<file path="config.mk">
export PLATFORM = ihp-sg13g2
export DESIGN_NAME = tank_pump_sequencer
export DESIGN_NICKNAME = d
export VERILOG_FILES = /design/src/rtl/tank_pkg.sv /design/src/rtl/level_debouncer.sv /design/src/rtl/tank_pump_sequencer.sv
export SDC_FILE = /design/constraint.sdc
export NUM_CORES = 1
export LEC_CHECK = 0
export BUFFER_PORTS_ARGS = -buffer_cell sg13g2_buf_2
export CORE_MARGIN = 20
export CORE_UTILIZATION = 46
export CTS_BUF_LIST = sg13g2_buf_16
export CTS_CLUSTER_DIAMETER = 120
export DETAILED_ROUTE_END_ITERATION = 12
export PLACE_DENSITY = 0.65
export SYNTH_ARGS = -nofsm -noshare
export SYNTH_HDL_FRONTEND = slang
export SYNTH_SLANG_ARGS = --single-unit
</file>
<file path="constraint.sdc">
create_clock -name clock -period 2 [get_ports clock]
set_clock_uncertainty 0.15 [all_clocks]
set_input_delay 0.3 -clock clock [delete_from_list [all_inputs] [get_ports clock]]
set_output_delay 0.3 -clock clock [all_outputs]
set_load 0.005 [all_outputs]
</file>
<file path="src/rtl/tank_pkg.sv">
// Shared definitions for the tank pump sequencer: state encoding, pump-count bounds,
// and sensor-word helpers (thermometer validity, popcount) sized for the largest legal tank.
package tank_pkg;

  localparam int NUM_PUMPS_MIN = 2;
  localparam int NUM_PUMPS_MAX = 8;

  typedef enum logic [1:0] {
    ST_IDLE  = 2'd0,
    ST_RUN   = 2'd1,
    ST_FAULT = 2'd2
  } state_t;

  // Callers zero-extend narrower sensor words; zero upper bits never break the code.
  function automatic logic is_thermometer(input logic [NUM_PUMPS_MAX-1:0] l);
    logic ok;
    ok = 1'b1;
    for (int k = 1; k < NUM_PUMPS_MAX; k++) begin
      if (l[k] && !l[k-1]) ok = 1'b0;
    end
    return ok;
  endfunction

  function automatic logic [3:0] popcount(input logic [NUM_PUMPS_MAX-1:0] v);
    logic [3:0] n;
    n = '0;
    for (int k = 0; k < NUM_PUMPS_MAX; k++) begin
      n = n + {3'd0, v[k]};
    end
    return n;
  endfunction

endpackage

</file>
<file path="src/rtl/level_debouncer.sv">
// Single-bit debouncer: the output follows the raw input only after DEBOUNCE_CYCLES
// consecutive raw samples that all differ from the current output.
module level_debouncer #(
  parameter int DEBOUNCE_CYCLES = 4
) (
  input  logic clock,
  input  logic reset,
  input  logic raw,
  output logic stable
);

  logic [3:0] cnt;

  always_ff @(posedge clock) begin
    if (!reset) begin
      stable <= 1'b0;
      cnt    <= '0;
    end else if (raw == stable) begin
      cnt <= '0;
    end else if (cnt == 4'(DEBOUNCE_CYCLES - 1)) begin
      stable <= raw;
      cnt    <= '0;
    end else begin
      cnt <= cnt + 4'd1;
    end
  end

endmodule

</file>
<file path="src/rtl/tank_pump_sequencer.sv">
// Tank pump sequencer: turns a thermometer-coded level word into a rotating set of pumps
// with a minimum-on hold. Define PUMP_DEBOUNCE_EN to debounce each sensor bit first.
module tank_pump_sequencer
  import tank_pkg::*;
#(
  parameter int NUM_PUMPS       = 4,
  parameter int MIN_ON_CYCLES   = 16,
  parameter int DEBOUNCE_CYCLES = 4
) (
  input  logic                           clock,
  input  logic                           reset,
  input  logic                           enable,
  input  logic [NUM_PUMPS-1:0]           level_sensors,
  output logic [NUM_PUMPS-1:0]           pumps,
  output logic [$clog2(NUM_PUMPS+1)-1:0] active_count,
  output logic [$clog2(NUM_PUMPS)-1:0]   lead_pump,
  output logic                           fault,
  output logic [1:0]                     current_state
);

  localparam int AW = $clog2(NUM_PUMPS + 1);
  localparam int LW = $clog2(NUM_PUMPS);
  localparam logic [7:0] HOLD_MAX = 8'(MIN_ON_CYCLES - 1);

  if (NUM_PUMPS < NUM_PUMPS_MIN || NUM_PUMPS > NUM_PUMPS_MAX ||
      MIN_ON_CYCLES < 1 || MIN_ON_CYCLES > 255 ||
      DEBOUNCE_CYCLES < 2 || DEBOUNCE_CYCLES > 15) begin : g_bad_params
    $error("tank_pump_sequencer: parameter out of legal range");
  end

  logic [NUM_PUMPS-1:0] level;

`ifdef PUMP_DEBOUNCE_EN
  for (genvar k = 0; k < NUM_PUMPS; k++) begin : g_debounce
    level_debouncer #(.DEBOUNCE_CYCLES(DEBOUNCE_CYCLES)) u_debounce (
      .clock  (clock),
      .reset  (reset),
      .raw    (level_sensors[k]),
      .stable (level[k])
    );
  end
`else
  assign level = level_sensors;
`endif

  logic [NUM_PUMPS_MAX-1:0] level_ext;
  logic                     valid;
  logic [AW-1:0]            demand;

  // NOTE: every always_comb output gets a default first so no latch is inferred.
  always_comb begin
    level_ext                = '0;
    level_ext[NUM_PUMPS-1:0] = level;
  end

  assign valid  = is_thermometer(level_ext);
  assign demand = AW'(NUM_PUMPS) - AW'(popcount(level_ext));

  function automatic logic [LW-1:0] next_lead(input logic [LW-1:0] ld);
    return (ld == LW'(NUM_PUMPS - 1)) ? '0 : ld + LW'(1);
  endfunction

  // Pump i is on when its distance past the lead (mod NUM_PUMPS) is below the count.
  function automatic logic [NUM_PUMPS-1:0] rot_mask(input logic [AW-1:0] cnt,
                                                    input logic [LW-1:0] ld);
    logic [NUM_PUMPS-1:0] m;
    int off;
    m = '0;
    for (int i = 0; i < NUM_PUMPS; i++) begin
      off = i - int'(ld);
      if (off < 0) off = off + NUM_PUMPS;
      m[i] = (off < int'(cnt));
    end
    return m;
  endfunction

  state_t        state;
  logic [AW-1:0] count;
  logic [LW-1:0] lead;
  logic [7:0]    hold;

  // NOTE: sequential state uses non-blocking assignments only; reset is synchronous,
  // so it sits inside the clocked branch rather than in the sensitivity list.
  always_ff @(posedge clock) begin
    if (!reset) begin
      state <= ST_IDLE;
      count <= '0;
      lead  <= '0;
      hold  <= '0;
      pumps <= '0;
      fault <= 1'b0;
    end else begin
      case (state)
        ST_FAULT: begin
          if (valid) begin
            state <= ST_IDLE;
            fault <= 1'b0;
            hold  <= '0;
          end
        end
        default: begin
          if (!valid) begin
            state <= ST_FAULT;
            fault <= 1'b1;
            count <= '0;
            pumps <= '0;
            hold  <= '0;
          end else if (!enable) begin
            state <= ST_IDLE;
            count <= '0;
            pumps <= '0;
            hold  <= '0;
            if (count != '0) lead <= next_lead(lead);
          end else if (demand > count) begin
            state <= ST_RUN;
            count <= demand;
            pumps <= rot_mask(demand, lead);
            hold  <= '0;
          end else if (demand < count) begin
            // Decreases wait for the minimum-on hold to expire.
            if (hold >= HOLD_MAX) begin
              count <= demand;
              pumps <= rot_mask(demand, lead);
              hold  <= '0;
              if (demand == '0) begin
                state <= ST_IDLE;
                lead  <= next_lead(lead);
              end
            end else begin
              hold <= hold + 8'd1;
            end
          end else if (state == ST_RUN && hold < HOLD_MAX) begin
            hold <= hold + 8'd1;
          end
        end
      endcase
    end
  end

  assign active_count  = count;
  assign lead_pump     = lead;
  assign current_state = state;

endmodule

</file>
==> impl_metrics.csv, run 1 <==
group,metric,value,unit
power,internal-power,1.00,mW
cts,cts_max_level,2,
cts,cts_buffers,5,
critical_path,crit_type,"primary input to register",
global_route,grt_use_metal3,0.0984,
global_route,use_metal4,0.00342,
synth,yosysMostFrequentCell,"o21ai_1",
critical_path,required,1.86,ns
global_route,globalRoutemetal2Util,0.138,
synth,synth_area,2840,µm²
critical_path,path_cells,"buf_2, buf_1, nand2_1, a21o_1, a21o_1, and3_1, buf_1, or4_1, a221oi_1, nand3b_1",
global_route,grt_usage,0.0586,
critical_path,timing.rr.start,"hold[0]",
min_path,hold_depth,1,
critical_path,crit_slowest_cell,"or4_1",
cts,clockBufferDepth,2,
sta,tns,0,ns
sta,setup_viol,0,
sta,drv_fanout,0,
sta,fmax,555,MHz
cells_and_area,synthToLayoutAreaGrowth,17.4,%
critical_path,r2r_slack,0.39,ns
synth,synth_top_cell_by_area,"dfrbpq_1",
global_route,antenna_found_initial,0,
floorplanning,io_pins,19,
power,p_per_area,380,nW/µm²
synth,synth_top_area_frac,0.345,
drt,wl_per_cell,22.0,µm
global_route,grt_start_max_net_pins,9,
global_route,grt_overflow,0,
drt,drt-vias-per-instance,6.16,
floorplanning,start_util,0.481,
sta,rsz0062_at_grt,"false",
global_route,grt_busiest_layer,"Metal2",
drt,drtIter0Drc,72,
global_route,grt_pass1_wl,9430,µm
min_path,hold_class,"register to register",
cells_and_area,fin_nets,264,
placement,post-place-ws,0.0449,ns
floorplanning,rows,20,
power,seqPwrFrac,0.461,
synth,synth_area_leaders,"dfrbpq_1 (34%), o21ai_1 (8.9%), a21oi_1 (7.7%)",
sta,slew-limit-headroom,0.861,
critical_path,worstSetupEndpointType,"register",
placement,routabilityCongestion,0.478,
synth,synthDistinctLibCells,35,
power,p_switching,0.265,mW
drt,wl_metal3,2620,µm
cts,clock-sinks,20,
power,ir_drop,2.69,mV
critical_path,startpoint_type,"primary input",
drt,finalWirelength,5600,µm
floorplanning,dieArea,14100,µm²
cells_and_area,diodes,0,
critical_path,path_max_fanout,8,
power,combPwrFrac,0.155,
drt,drc,0,
sta,drv_slew,0,
floorplanning,core_area,5910,µm²
cts,clk_latency,0.13,ns
critical_path,endpoint,"hold[2]",
cts,cts_setup_buffers,0,
floorplanning,die_h,119,µm
drt,ant_nets,0,
sta,fin_crit,1.80,ns
sta,worst_pin_slew,0.350,ns
drt,drt-metal2-wl,2790,µm
sta,timing.final.ws_setup,0.198,ns
floorplanning,die_x,119,µm
cts,tritoncts,"built",
critical_path,arrival,1.66,ns
critical_path,reg2reg_to,"lead_pump[0]",
critical_path,reg2reg_depth,7,
critical_path,critPathLaunch,"level_sensors[1]",
drt,wl_metal4,189,µm
outcome,status,"complete, no violations",
synth,yosys_most_used_dff,"dfrbpq_1",
critical_path,max_stage_delay,0.25,ns
power,p_leak,172,nW
floorplanning,n_tap_cell,0,
sta,hold_viol,0,
cells_and_area,drive_gt1_frac,0.118,
cts,cts_root_buffer,"buf_16",
synth,ys_ff_latch,20,
drt,dr.pass1.iters,4,
synth,synthTopCellsByCount,"o21ai_1 (28), a21oi_1 (24), dfrbpq_1 (20)",
synth,yosys_warnings,1,
cells_and_area,num-fill-cells,362,
synth,avgSynthCellArea,13.7,µm²
global_route,grt_pass1_vias,1650,
synth,syn_inst,208,
cts,cts_resized,0,
cts,clk_pin_slew,0.02,ns
placement,io_buffers,18,
power,switching_share,0.209,
drt,vias,1572,
cts,ctsHoldBuffers,0,
placement,post-dp-hpwl,4370,µm
run,maxCapViolations,0,
sta,period_share,0.901,
synth,yosysSeqAreaShare,0.345,
power,p_clk_frac,0.385,
-- through the flow --
stage	hold slack (ns)	power, mW	cell area (µm²)	util	std cells
4_1_cts	0.122	1.28	3330	0.563	255
3_5_place_dp	0.116	0.781	3100	0.524	250
6_report	0.117	1.27	3340	0.564	255
2_1_floorplan	0.102	0.728	2980	-	227
5_1_grt	0.128	1.32	3340	0.564	255
3_3_place_gp	0.116	0.781	3100	0.524	250
-- cell families (layout without fill, tap and decap cells) --
group | count (synthesis) | after routing | share of synthesized area
buf+inv | 25 | 53 | 0.0842
flops | 20 | 20 | 0.345
other cells | 1 | 20 | 0.00255
simple gates | 90 | 90 | 0.306
mux | 1 | 1 | 0.00638
compound gates | 67 | 67 | 0.236
xor+xnor | 4 | 4 | 0.0204
-- cells in the final DEF, fill, tap and decap left out, drive strengths merged --
| cell type | synthesis | layout |
|---|---|---|
| a21o | 8 | 8 |
| a21oi | 25 | 25 |
| a221oi | 5 | 5 |
| a22oi | 1 | 1 |
| and2 | 6 | 6 |
| and3 | 3 | 3 |
| buf | 13 | 41 |
| dfrbpq | 20 | 20 |
| inv | 12 | 12 |
| mux2 | 1 | 1 |
| nand2 | 13 | 13 |
| nand2b | 9 | 9 |
| nand3 | 12 | 12 |
| nand3b | 3 | 3 |
| nand4 | 8 | 8 |
| nor2 | 15 | 15 |
| nor2b | 1 | 1 |
| nor3 | 7 | 7 |
| nor4 | 4 | 4 |
| o21ai | 28 | 28 |
| or2 | 2 | 2 |
| or3 | 3 | 3 |
| or4 | 4 | 4 |
| tiehi | 1 | 20 |
| xnor2 | 2 | 2 |
| xor2 | 2 | 2 |
-- critical path: cells and delay by family --
kind / cells / cell delay, ns
compound gates: 3 / 0.41
buf+inv: 3 / 0.35
simple gates: 4 / 0.61
-- how the worst min path moves through the flow --
stage	from	end
after detailed placement	hold[7]	hold[7]
after floorplan	hold[7]	hold[7]
final	hold[5]	hold[5]
after CTS	hold[5]	hold[5]
after global routing	hold[5]	hold[5]
after global placement	hold[5]	hold[5]
-- per-layer routing --
layer | up-vias | share of wire
Metal1 | 835 | -
Metal2 | 711 | 0.50
Metal3 | 26 | 0.47
Metal4 | 0 | 0.034
Metal5 | - | 0
-- power groups by stage --
stage	Sequential (mW)	Combinational [mW]	Clock, mW
2_1_floorplan	0.585	0.143	0
3_3_place_gp	0.588	0.193	0
3_5_place_dp	0.589	0.192	0
4_1_cts	0.585	0.194	0.498
5_1_grt	0.587	0.220	0.515
6_report	0.584	0.196	0.488
-- registers in the layout, indices dropped and copies added (netlist names) --
signal,cells
active_count,3
current_state,2
fault,1
hold,8
lead_pump,2
pumps,4
-- layout make-up --
| class | instances | area [µm²] | share of cell area |
|---|---|---|---|
| multi-input combinational | 162 | 1630 | 0.487 |
| sequential | 20 | 980 | 0.293 |
| timing repair buffer | 36 | 294 | 0.0880 |
| clock buffer | 5 | 227 | 0.0679 |
| tie | 20 | 145 | 0.0435 |
| inverter | 12 | 65.3 | 0.0196 |
No activity file was read; power rests on OpenSTA's default activity.
==> inputs of run 2 (changes only) <==
--- a/config.mk
+++ b/config.mk
@@ -5,13 +5,12 @@
 export SDC_FILE = /design/constraint.sdc
 export NUM_CORES = 1
 export LEC_CHECK = 0
-export BUFFER_PORTS_ARGS = -buffer_cell sg13g2_buf_2
 export CORE_MARGIN = 20
 export CORE_UTILIZATION = 46
 export CTS_BUF_LIST = sg13g2_buf_16
 export CTS_CLUSTER_DIAMETER = 120
 export DETAILED_ROUTE_END_ITERATION = 12
-export PLACE_DENSITY = 0.65
+export DONT_BUFFER_PORTS = 1
 export SYNTH_ARGS = -nofsm -noshare
 export SYNTH_HDL_FRONTEND = slang
 export SYNTH_SLANG_ARGS = --single-unit
==> run 2 against run 1 <==
Register-to-register slack lost 0.04 ns; first-iteration DRC count is 68% higher; clock power increased by 0.8%; maximum frequency grew 4.3%; via count decreased by 0.32%; non-clock buffer count fell by 28; final cell count is 11% lower; hold slack improved by 0.0016 ns; sequential power hardly changed; critical path type unchanged; critical endpoint is now current_state[0]; highest routed layer unchanged.
==> impl_metrics.csv, run 2 (synthesis results as in run 1) <==
group,metric,value,unit
cells_and_area,num-fill-cells,357,
global_route,grt_pass1_vias,1494,
global_route,grt_pass1_wl,9240,µm
floorplanning,n_tap_cell,0,
critical_path,reg2reg_depth,6,
floorplanning,die_x,119,µm
critical_path,worstSetupEndpointType,"register",
critical_path,timing.rr.start,"active_count[1]",
placement,post-place-ws,0.186,ns
floorplanning,start_util,0.481,
drt,ant_nets,0,
cells_and_area,synthToLayoutAreaGrowth,8.74,%
sta,slew-limit-headroom,0.842,
floorplanning,io_pins,19,
cells_and_area,seq_area,980,µm²
critical_path,required,1.84,ns
min_path,min-delay-start,"hold[4]",
placement,io_buffers,0,
cells_and_area,drive_gt1_frac,0.0485,
power,ir_drop,6.50,mV
cells_and_area,fin_cells,227,
cts,clockBufferDepth,2,
sta,tns,0,ns
floorplanning,dieArea,14100,µm²
drt,drtIter0Drc,121,
drt,drc,0,
floorplanning,core_area,5910,µm²
critical_path,path_max_fanout,12,
cells_and_area,fin_nets,236,
drt,dr.pass1.iters,5,
floorplanning,rows,20,
sta,hold_viol,0,
critical_path,startpoint_type,"primary input",
global_route,grt_overflow,0,
global_route,grt_start_max_net_pins,13,
placement,post-place-cells,222,
cts,cts_root_buffer,"buf_16",
outcome,status,"complete, no violations",
floorplanning,die_h,119,µm
sta,fmax,579,MHz
critical_path,crit_type,"primary input to register",
cts,cts_max_level,2,
sta,timing.final.ws_setup,0.272,ns
cells_and_area,largest_reg_flops,8,
power,p_leak,188,nW
global_route,grt_usage,0.0575,
sta,period_share,0.864,
cells_and_area,final_common_cell,"o21ai_1",
critical_path,reg2reg_to,"pumps[0]",
min_path,hold_class,"register to register",
cells_and_area,regMostFlops,"hold",
sta,drv_fanout,0,
drt,drt-vias-per-instance,6.90,
cells_and_area,multi_input_area,1620,µm²
cells_and_area,diodes,0,
cells_and_area,fin_util,0.523,
sta,fin_crit,1.73,ns
cts,cts_setup_buffers,0,
run,maxCapViolations,0,
power,finalPower,1.24,mW
cts,clock-sinks,20,
sta,rsz0062_at_grt,"false",
drt,finalWirelength,5550,µm
critical_path,arrival,1.57,ns
sta,drv_slew,0,
placement,routabilityCongestion,0.490,
placement,post-dp-hpwl,4270,µm
cells_and_area,final_cell_mix,"o21ai_1 (28), a21oi_1 (24), dfrbpq_1 (20), tiehi (20), nor2_1 (15)",
critical_path,endpoint,"current_state[0]",
power,p_per_area,402,nW/µm²
sta,worst_pin_slew,0.395,ns
global_route,antenna_found_initial,0,
cts,clk_pin_slew,0.02,ns
sta,setup_viol,0,
critical_path,critPathLaunch,"level_sensors[2]",
critical_path,r2r_slack,0.35,ns
cts,ctsHoldBuffers,0,
drt,wl_per_cell,24.4,µm
cts,tritoncts,"built",
drt,vias,1567,
cts,clk_latency,0.13,ns
cts,cts_buffers,5,
cts,cts_resized,0,
==> run 2: worst min path at each step <==
stage,to,cells after the start
after floorplan,hold[7],1
after global placement,hold[7],1
after detailed placement,hold[6],1
after CTS,hold[0],2
after global routing,hold[4],1
final,hold[4],1
==> run 2: critical path, stage by stage <==
cell	delay (ns)
xor2_1	0.15
xor2_1	0.23
a21oi_2	0.10
and3_1	0.15
buf_1	0.13
nor4_1	0.27
nor2_1	0.09
a221oi_1	0.14
==> run 2: final cells by class <==
cell class,instances,share of cell area
inverters,12,0.0211
tie cells,20,0.0469
clock buffers,5,0.0734
multi-input cells,162,0.523
flip-flops and latches,20,0.317
repair buffers,8,0.0188
==> run 2: power breakdown <==
part           internal [mW]  total, mW  switching (mW)
Combinational         0.0552      0.165           0.110
Sequential             0.568      0.586          0.0178
Clock                  0.363      0.492           0.129
Total                  0.987       1.24           0.257
==> run 2: stage by stage <==
stage / cell area, µm² / hold slack, ns
after floorplan: 2980 / 0.102
after global placement: 2860 / 0.112
after detailed placement: 2860 / 0.116
after CTS: 3090 / 0.120
after global routing: 3090 / 0.129
final: 3090 / 0.118
==> run 2: metal layers <==
metal	up-vias	share of wire	track usage	wire length, µm
Metal4	0	0.034	0	187
Metal5	-	0	0	0
Metal3	52	0.46	0.0882	2550
Metal2	727	0.51	0.150	2810
Metal1	788	-	-	-
==> inputs of run 3 (changes only) <==
--- a/config.mk
+++ b/config.mk
@@ -5,6 +5,7 @@
 export SDC_FILE = /design/constraint.sdc
 export NUM_CORES = 1
 export LEC_CHECK = 0
+export CORE_ASPECT_RATIO = 0.8
 export CORE_MARGIN = 20
 export CORE_UTILIZATION = 46
 export CTS_BUF_LIST = sg13g2_buf_16
@@ -13,4 +14,5 @@
 export DONT_BUFFER_PORTS = 1
 export SYNTH_ARGS = -nofsm -noshare
 export SYNTH_HDL_FRONTEND = slang
+export SYNTH_HIERARCHICAL = 1
 export SYNTH_SLANG_ARGS = --single-unit
==> constraint.sdc (replaced) <==
create_clock -name clock -period 2 [get_ports clock]
set_clock_uncertainty 0.15 [all_clocks]
set_input_delay 0.3 -clock clock [delete_from_list [all_inputs] [get_ports clock]]
set_output_delay 0.3 -clock clock [all_outputs]
set_load 0.05 [all_outputs]
==> run 3 against run 2 <==
Sequential cell count unchanged; clock power decreased by 1%; total power increased by 2.6%; non-clock buffer count increased by 5; synthesized cell count unchanged; critical path type unchanged; first-iteration DRC count decreased by 15%; register-to-register slack improved by 0.05 ns; die area increased by 0.28%; maximum frequency increased by 0.33%; routed wire length increased by 3.4%; highest routed layer unchanged; final cell count increased by 2.2%.
==> impl_metrics.csv, run 3 <==
group,metric,value,unit
drt,drt-vias-per-instance,6.86,
sta,hold_viol,0,
cts,clock-sinks,20,
drt,ant_nets,0,
synth,yosys_most_used_dff,"dfrbpq_1",
global_route,grt_usage,0.0568,
cells_and_area,final_cell_mix,"o21ai_1 (28), a21oi_1 (24), dfrbpq_1 (20), tiehi (20), nor2_1 (15)",
global_route,grt_pass1_wl,9180,µm
critical_path,max_stage_delay,0.24,ns
sta,period_share,0.861,
floorplanning,die_x,128,µm
sta,setup_viol,0,
cells_and_area,final_common_cell,"o21ai_1",
power,p_per_area,408,nW/µm²
outcome,status,"complete, no violations",
drt,finalWirelength,5730,µm
cts,clk_pin_slew,0.02,ns
floorplanning,dieArea,14100,µm²
synth,synth_area,2840,µm²
run,maxCapViolations,0,
sta,drv_slew,0,
floorplanning,start_util,0.506,
synth,synthDistinctLibCells,35,
critical_path,path_cells,"xor2_1, xor2_1, a21oi_2, and3_1, buf_1, or4_1, a221oi_1, nand3b_1",
floorplanning,die_h,110,µm
sta,drv_fanout,0,
drt,drtIter0Drc,103,
drt,dr.pass1.iters,4,
global_route,antenna_found_initial,0,
sta,timing.final.ws_setup,0.278,ns
floorplanning,io_pins,19,
synth,yosysSeqAreaShare,0.345,
global_route,grt_start_max_net_pins,13,
cells_and_area,seq_area,980,µm²
cells_and_area,drive_gt1_frac,0.0474,
critical_path,arrival,1.58,ns
synth,synth_area_leaders,"dfrbpq_1 (34%), o21ai_1 (8.9%), a21oi_1 (7.7%)",
cells_and_area,diodes,0,
cts,tritoncts,"built",
global_route,grt_pass1_vias,1487,
synth,synth_top_area_frac,0.345,
global_route,grt_overflow,0,
drt,drc,0,
synth,ys_ff_latch,20,
critical_path,worst-path-buf-inv,1,
cts,clk_latency,0.13,ns
critical_path,crit_type,"primary input to register",
cts,clockBufferDepth,2,
critical_path,path_common_cell,"xor2_1",
sta,fmax,581,MHz
power,ir_drop,2.47,mV
floorplanning,core_area,5610,µm²
cts,cts_max_level,2,
cts,cts_buffers,5,
cells_and_area,fin_nets,241,
synth,syn_inst,208,
placement,post-dp-hpwl,4510,µm
critical_path,critical_path.top_delay_family,"simple AND/OR/NAND/NOR gates",
cells_and_area,num-fill-cells,329,
cells_and_area,largest_reg_flops,8,
critical_path,worstSetupEndpointType,"register",
cells_and_area,synthToLayoutAreaGrowth,10.0,%
critical_path,required,1.86,ns
synth,avgSynthCellArea,13.7,µm²
cells_and_area,regMostFlops,"hold",
cts,cts_setup_buffers,0,
sta,worst_pin_slew,0.379,ns
sta,tns,0,ns
sta,fin_crit,1.72,ns
critical_path,path_max_fanout,11,
placement,post-place-ws,0.194,ns
cts,cts_resized,0,
min_path,hold_class,"register to register",
power,finalPower,1.28,mW
placement,routabilityCongestion,0.490,
sta,slew-limit-headroom,0.849,
placement,io_buffers,0,
critical_path,startpoint_type,"primary input",
synth,synth_top_cell_by_area,"dfrbpq_1",
power,p_leak,168,nW
drt,wl_per_cell,24.7,µm
cts,cts_root_buffer,"buf_16",
cells_and_area,multi_input_area,1620,µm²
cts,ctsHoldBuffers,0,
drt,vias,1592,
synth,yosys_warnings,3,
sta,rsz0062_at_grt,"false",
synth,synthTopCellsByCount,"o21ai_1 (28), a21oi_1 (24), dfrbpq_1 (20)",
floorplanning,n_tap_cell,0,
synth,yosysMostFrequentCell,"o21ai_1",
critical_path,crit_slowest_cell,"or4_1",
floorplanning,rows,17,
-- run 3: path summary, 6_finish.rpt --
check,start,end,slack [ns],cells after the start
setup / recovery,level_sensors[1],hold[2],0.28,8
hold / removal,hold[5],hold[5],0.12,1
hold reg to reg,hold[5],hold[5],0.12,1
setup reg to reg,hold[0],hold[6],0.40,6
-- run 3: cell families (layout without fill, tap and decap cells) --
| family | Yosys count | after routing | share of synthesized area |
|---|---|---|---|
| compound gates | 67 | 67 | 0.236 |
| xor+xnor | 4 | 4 | 0.0204 |
| buf+inv | 25 | 30 | 0.0842 |
| flops | 20 | 20 | 0.345 |
| mux | 1 | 1 | 0.00638 |
| other cells | 1 | 20 | 0.00255 |
| simple gates | 90 | 90 | 0.306 |
-- run 3: final cells by class --
class / instances / share of cell area
Sequential cell: 20 / 0.313
Tie cell: 20 / 0.0464
Timing Repair Buffer: 13 / 0.0302
Inverter: 12 / 0.0209
Multi-Input combinational cell: 162 / 0.517
Clock buffer: 5 / 0.0725
-- run 3: through the flow --
stage                     std cells  hold slack, ns  area [µm²]   util
final                           232           0.118        3130  0.557
after global routing            232           0.128        3130  0.557
after CTS                       232           0.121        3130  0.557
after detailed placement        227           0.115        2900  0.517
after global placement          227           0.112        2900  0.517
after floorplan                 227           0.102        2980      -
-- run 3: per-layer routing --
layer,track usage,routed length (µm),share of wire
Metal4,0,251,0.044
Metal2,0.138,2780,0.49
Metal3,0.0941,2700,0.47
Metal5,0,0,0
-- run 3: where the power goes --
| part | total (mW) | switching (mW) | internal, mW |
|---|---|---|---|
| sequential | 0.591 | 0.0226 | 0.568 |
| combinational | 0.200 | 0.141 | 0.0583 |
| clock | 0.485 | 0.122 | 0.363 |
